File: config.mk
export PLATFORM = asap7
export DESIGN_NAME = rvsoc_reset_seq
export DESIGN_NICKNAME = d
export VERILOG_FILES = /design/src/rtl/rvsoc_reset_pkg.sv /design/src/rtl/sync2_ff.sv /design/src/rtl/rvsoc_reset_seq.sv
export SDC_FILE = /design/constraint.sdc
export NUM_CORES = 1
export LEC_CHECK = 0
export BUFFER_PORTS_ARGS = -buffer_cell BUFx4_ASAP7_75t_R
export CORE_MARGIN = 1.2
export CORE_UTILIZATION = 55
export CORNER = TC
export CTS_BUF_LIST = BUFx16f_ASAP7_75t_R
export DETAILED_ROUTE_END_ITERATION = 8
export HOLD_SLACK_MARGIN = 15.0
export PLACE_DENSITY = 0.88
export SLEW_MARGIN = 15
export SYNTH_ARGS = -nofsm -noshare
export SYNTH_HDL_FRONTEND = slang
export SYNTH_SLANG_ARGS = --single-unit
File: constraint.sdc
# times in ps, capacitances in fF
create_clock -name wb_clk -period 750 [get_ports wb_clk]
set_input_delay 75 -clock wb_clk [delete_from_list [all_inputs] [get_ports wb_clk]]
set_output_delay 75 -clock wb_clk [all_outputs]
set_load 3 [all_outputs]
File: src/rtl/rvsoc_reset_pkg.sv
// rvsoc_reset_pkg: shared state encodings and default constants for the SoC reset sequencer
package rvsoc_reset_pkg;
  typedef enum logic [1:0] {
    ST_RUN    = 2'd0,
    ST_ASSERT = 2'd1,
    ST_HOLD   = 2'd2,
    ST_DELAY  = 2'd3
  } state_t;
  localparam int unsigned ASSERT_CYCLES_DEF = 16;
  localparam int unsigned RELEASE_DELAY_DEF = 8;
  localparam int unsigned CNT_W_DEF         = 8;
  localparam int unsigned TMR_W             = 16;
endpackage

File: src/rtl/sync2_ff.sv
// sync2_ff: two-flop synchronizer for a single asynchronous input
// Ports: i_clk destination clock, i_rst_n sync active-low reset, i_d async input, o_q synchronized output
module sync2_ff #(
  parameter logic RST_VAL = 1'b1
) (
  input  logic i_clk,
  input  logic i_rst_n,
  input  logic i_d,
  output logic o_q
);
  logic r_meta, r_sync;
  always_ff @(posedge i_clk)
    if (!i_rst_n) {r_sync, r_meta} <= {2{RST_VAL}};
    else          {r_sync, r_meta} <= {r_meta, i_d};
  assign o_q = r_sync;
endmodule

File: src/rtl/rvsoc_reset_seq.sv
// rvsoc_reset_seq: reset sequencer producing a minimum-width, delayed-release reset for the RISC-V SoC
// Ports: wb_clk clock, wb_rst_n sync active-low reset, hps_req_i HPS level request,
//   key_req_n_i async active-low button request, clr_cnt_i event counter clear,
//   soc_rst_o SoC reset, boot_o release pulse, cause_o {key,hps,power-on},
//   reset_cnt_o saturating event count, state_o FSM state
module rvsoc_reset_seq
  import rvsoc_reset_pkg::*;
#(
  parameter int unsigned ASSERT_CYCLES = ASSERT_CYCLES_DEF,
  parameter int unsigned RELEASE_DELAY = RELEASE_DELAY_DEF,
  parameter int unsigned CNT_W         = CNT_W_DEF
) (
  input  logic             wb_clk,
  input  logic             wb_rst_n,
  input  logic             hps_req_i,
  input  logic             key_req_n_i,
  input  logic             clr_cnt_i,
  output logic             soc_rst_o,
  output logic             boot_o,
  output logic [2:0]       cause_o,
  output logic [CNT_W-1:0] reset_cnt_o,
  output logic [1:0]       state_o
);
  localparam logic [TMR_W-1:0] A_LOAD = TMR_W'(ASSERT_CYCLES - 1);
  localparam logic [TMR_W-1:0] D_LOAD = TMR_W'(RELEASE_DELAY - 1);
  state_t           r_state, w_next;
  logic [TMR_W-1:0] r_cnt, w_cnt;
  logic             w_key_sync, w_key_req, w_req, w_done, w_event;
  logic             r_soc_rst, r_boot;
  logic [2:0]       r_cause;
  logic [CNT_W-1:0] r_rcnt;
  sync2_ff #(.RST_VAL(1'b1)) u_key_sync (
    .i_clk   (wb_clk),
    .i_rst_n (wb_rst_n),
    .i_d     (key_req_n_i),
    .o_q     (w_key_sync)
  );
  assign w_key_req = ~w_key_sync;
  assign w_req     = hps_req_i | w_key_req;
  assign w_done    = r_cnt == '0;
  always_comb begin
    w_next = r_state;
    case (r_state)
      ST_RUN:    if (w_req) w_next = ST_ASSERT;
      ST_ASSERT: if (w_done) w_next = w_req ? ST_HOLD : ST_DELAY;
      ST_HOLD:   if (!w_req) w_next = ST_DELAY;
      ST_DELAY:  w_next = w_req ? ST_ASSERT : w_done ? ST_RUN : ST_DELAY;
      default:   w_next = ST_ASSERT;
    endcase
    // ASSERT is only (re)entered from RUN or DELAY; requests inside ASSERT are absorbed by HOLD
    w_event = (w_next == ST_ASSERT) && (r_state == ST_RUN || r_state == ST_DELAY);
    // one timer serves both phases: reload on phase entry, otherwise count down and park at zero
    w_cnt = w_event ? A_LOAD :
            (w_next == ST_DELAY && r_state != ST_DELAY) ? D_LOAD :
            w_done ? r_cnt : r_cnt - TMR_W'(1);
  end
  always_ff @(posedge wb_clk)
    if (!wb_rst_n) begin
      r_state   <= ST_ASSERT;
      r_cnt     <= A_LOAD;
      r_soc_rst <= 1'b1;
      r_boot    <= 1'b0;
      r_cause   <= 3'b001;
      r_rcnt    <= '0;
    end else begin
      r_state   <= w_next;
      r_cnt     <= w_cnt;
      r_soc_rst <= w_next != ST_RUN;
      r_boot    <= (r_state == ST_DELAY) && (w_next == ST_RUN);
      if (w_event) r_cause <= {w_key_req, hps_req_i, 1'b0};
      r_rcnt    <= clr_cnt_i ? '0 : (w_event && !(&r_rcnt)) ? r_rcnt + CNT_W'(1) : r_rcnt;
    end
  assign soc_rst_o   = r_soc_rst;
  assign boot_o      = r_boot;
  assign cause_o     = r_cause;
  assign reset_cnt_o = r_rcnt;
  assign state_o     = r_state;
endmodule

==> flow_summary.ini <==
[clocking]
clockBufferDepth = 2
clock_latency_ps = 40
cts_buffers = 5
path_clk_slew_ps = 10
cts.repair.resized = 0
cts_tree = done
cts_max_level = 2
cts_root_buffer = BUFx16f
cts_setup_buffers = 0
cts.sinks = 33
cts.hold.buffers_added = 0

[floorplan]
die_x_um = 9.02
initial_core_util_pct = 59.5
core_area_um2 = 40.6
ioPinCount = 20
die_y_um = 9.02
dieArea_um2 = 81.4
rows = 23

[finish]
syn2layout_area_growth_pct = 18.4
n_antenna_cell = 0
layout-drive-gt1-share_pct = 38.9
layout.nets = 208
fin_cells = 249
utilization_pct = 70.4

[logic_synthesis]
synthCells = 180
ys_types = 28
ys_warn_count = 1
synth_nets = 185
yosysSeqAreaShare_pct = 39.9
synth_flop_cell = DFFHQNx1
ys_seq_elements = 33
async_flop_share_pct = 0
synth_area_um2 = 24.1
synth.area.top_cells = DFFHQNx1 (40%), XNOR2x2 (5.3%), AND2x2 (5.1%), AND3x1 (5.1%), NAND2x1 (4.4%)
yosysTopAreaCell = DFFHQNx1
synth_top_area_share_pct = 39.9
postSynthAreaPerCell_um2 = 0.134

[worst_setup_path]
critPathMaxStageDelay_ps = 80
reg2reg_slack_ps = 464
end_kind = flop
arrival_ps = 311
cp_slowest_cell = DFFHQNx1
required_ps = 775
startpoint_type = flop
crit_chain = XNOR2x1 -> NAND2x2 -> AND2x2 -> OA211x2 -> OA21x2
worstPathMaxFanout = 11
crit_type = flop to flop

[routing]
dr.pass1.iters = 2
post-route-drc-count = 0
routed_via_density = 6.31
wl_m2_um = 160
via_count = 1571
antenna_left = 0
wl_m3_um = 196
wl_per_cell_um = 1.59
m4_length_um = 27
wirelength_um = 396
drt_iter0_drc = 5

[sta]
maxClockFrequency_mhz = 3500
drv_slew = 0
tightest_slew_ps = 80.2
finalHoldViolCount = 0
slew-limit-headroom_pct = 74.9
setup_viol = 0
fin_setup_tns_ps = 0
setup_ws_ps = 464
rsz0062_at_grt = false
fin_crit_sh_pct = 38.1
finalCriticalPeriod_ps = 286
skew_ps = 2.73

[run]
cap_violations = 0

[outcome]
status = finished, final reports clean

[pwr]
p_int_mw = 0.102
power_density_mw_per_mm2 = 4440
p_leak_nw = 30.9
swShare_pct = 19.3
p_clk_share_pct = 53.3
vdd_drop_max_mv = 1.94
total_power_mw = 0.127
p_comb_share_pct = 4.0
share_seq_of_total_power_pct = 42.7
p_sw_mw = 0.0245

[global_route]
grt_pass1_wl_um = 669
grt_overflow = 0
grt_pass1_vias = 1481
grt.total_usage_pct = 6.59
grt_max_degree = 12

[placement]
portBuffers = 19
pre_cts_ws_ps = 462
dp_hpwl_um = 300
dp_cells = 242
gp_congestion = 0.474

[min_path]
hold_class = flop to flop
-- path summary, 6_finish.rpt --
path / start / depth (start not counted) / to
setup / recovery: state_o[0] / 5 / r_cnt[5]
hold / removal: u_key_sync.r_meta / 1 / u_key_sync.o_q
setup reg to reg: state_o[0] / 5 / r_cnt[5]
hold reg to reg: u_key_sync.r_meta / 1 / u_key_sync.o_q
-- layout by cell type, fill, tap and decap left out --
cell and n:
DFFHQNx1 33, INVx1 21, BUFx4 19, AND2x2 14
AND3x1 14, NAND2x1 12, AO21x1 11, OA21x2 9
NOR2x1 8, AOI21x1 8, XNOR2x2 8, OR3x1 7
AND4x1 5, NAND2x2 5, BUFx16f 5, AND2x4 4
OR2x2 3, AND4x2 3, OA211x2 3, XNOR2x1 2
OR5x2 1, NAND3x1 1, AO33x2 1, AO221x2 1
OR4x2 1, OR4x1 1, AND3x2 1, OAI21x1 1
INVx2 1
-- critical path: cells and delay by family (launching register included) --
kind	cells	cell delay (ps)
AO/OA/AOI/OAI	2	84
AND/OR/NAND/NOR	2	53
XOR/XNOR	1	52
flip-flops	1	80
-- metrics by stage --
stage	hold WS [ps]	area, um^2
floorplan	45.1	24.1
global placement	46.8	26.9
detailed placement	46.7	26.9
CTS	47.2	28.6
global route	49.4	28.6
finish	47.2	28.6
-- cells by family after synthesis --
family                    Yosys count  synth area share [%]
buffers and inverters              23                  5.92
DFF                                33                  39.9
AOI/OAI and AO/OA                  34                  14.9
and+or+nand+nor                    80                  32.6
xor gates and xnor gates           10                  6.77
-- cell usage after synthesis (2+ instances only) --
| library cell | n |
|---|---|
| DFFHQNx1 | 33 |
| INVx1 | 20 |
| AND2x2 | 14 |
| AND3x1 | 14 |
| NAND2x1 | 12 |
| AO21x1 | 11 |
| OA21x2 | 9 |
| AOI21x1 | 8 |
| NOR2x1 | 8 |
| XNOR2x2 | 8 |
| OR3x1 | 7 |
| AND4x1 | 5 |
| NAND2x2 | 5 |
| AND2x4 | 4 |
| AND4x2 | 3 |
| OA211x2 | 3 |
| OR2x2 | 3 |
| BUFx6f | 2 |
| XNOR2x1 | 2 |
-- flip-flops by register name, summed over array words and instances, names as in the netlist --
name,flops
reset_cnt_o,8
boot_o,1
soc_rst_o,1
u_key_sync.o_q,1
u_key_sync.r_meta,1
state_o,2
r_cnt,16
cause_o,3
-- layout make-up --
cell class,count,area (um^2)
Timing Repair Buffer,19,1.94
Sequential cell,33,9.62
Clock buffer,5,1.60
Tap cell,46,1.34
Fill cell,198,12.0
Clock inverter,2,0.102
Inverter,20,0.875
Multi-Input combinational cell,124,13.1
-- power groups by stage --
stage	clock, mW	combinational, mW	sequential, mW
global placement	0	0.00493	0.0551
floorplan	0	0.00434	0.0551
CTS	0.0680	0.00504	0.0541
detailed placement	0	0.00503	0.0552
finish	0.0676	0.00505	0.0541
global route	0.0695	0.00528	0.0541
-- metal layers --
metal,part of all wire (%),global-route usage (%)
M2,40,14.2
M3,49,12.7
M4,6.8,3.42
M5,2.8,1.89
M6,0,0
M7,0,0
(Power assumes the default switching activity.)
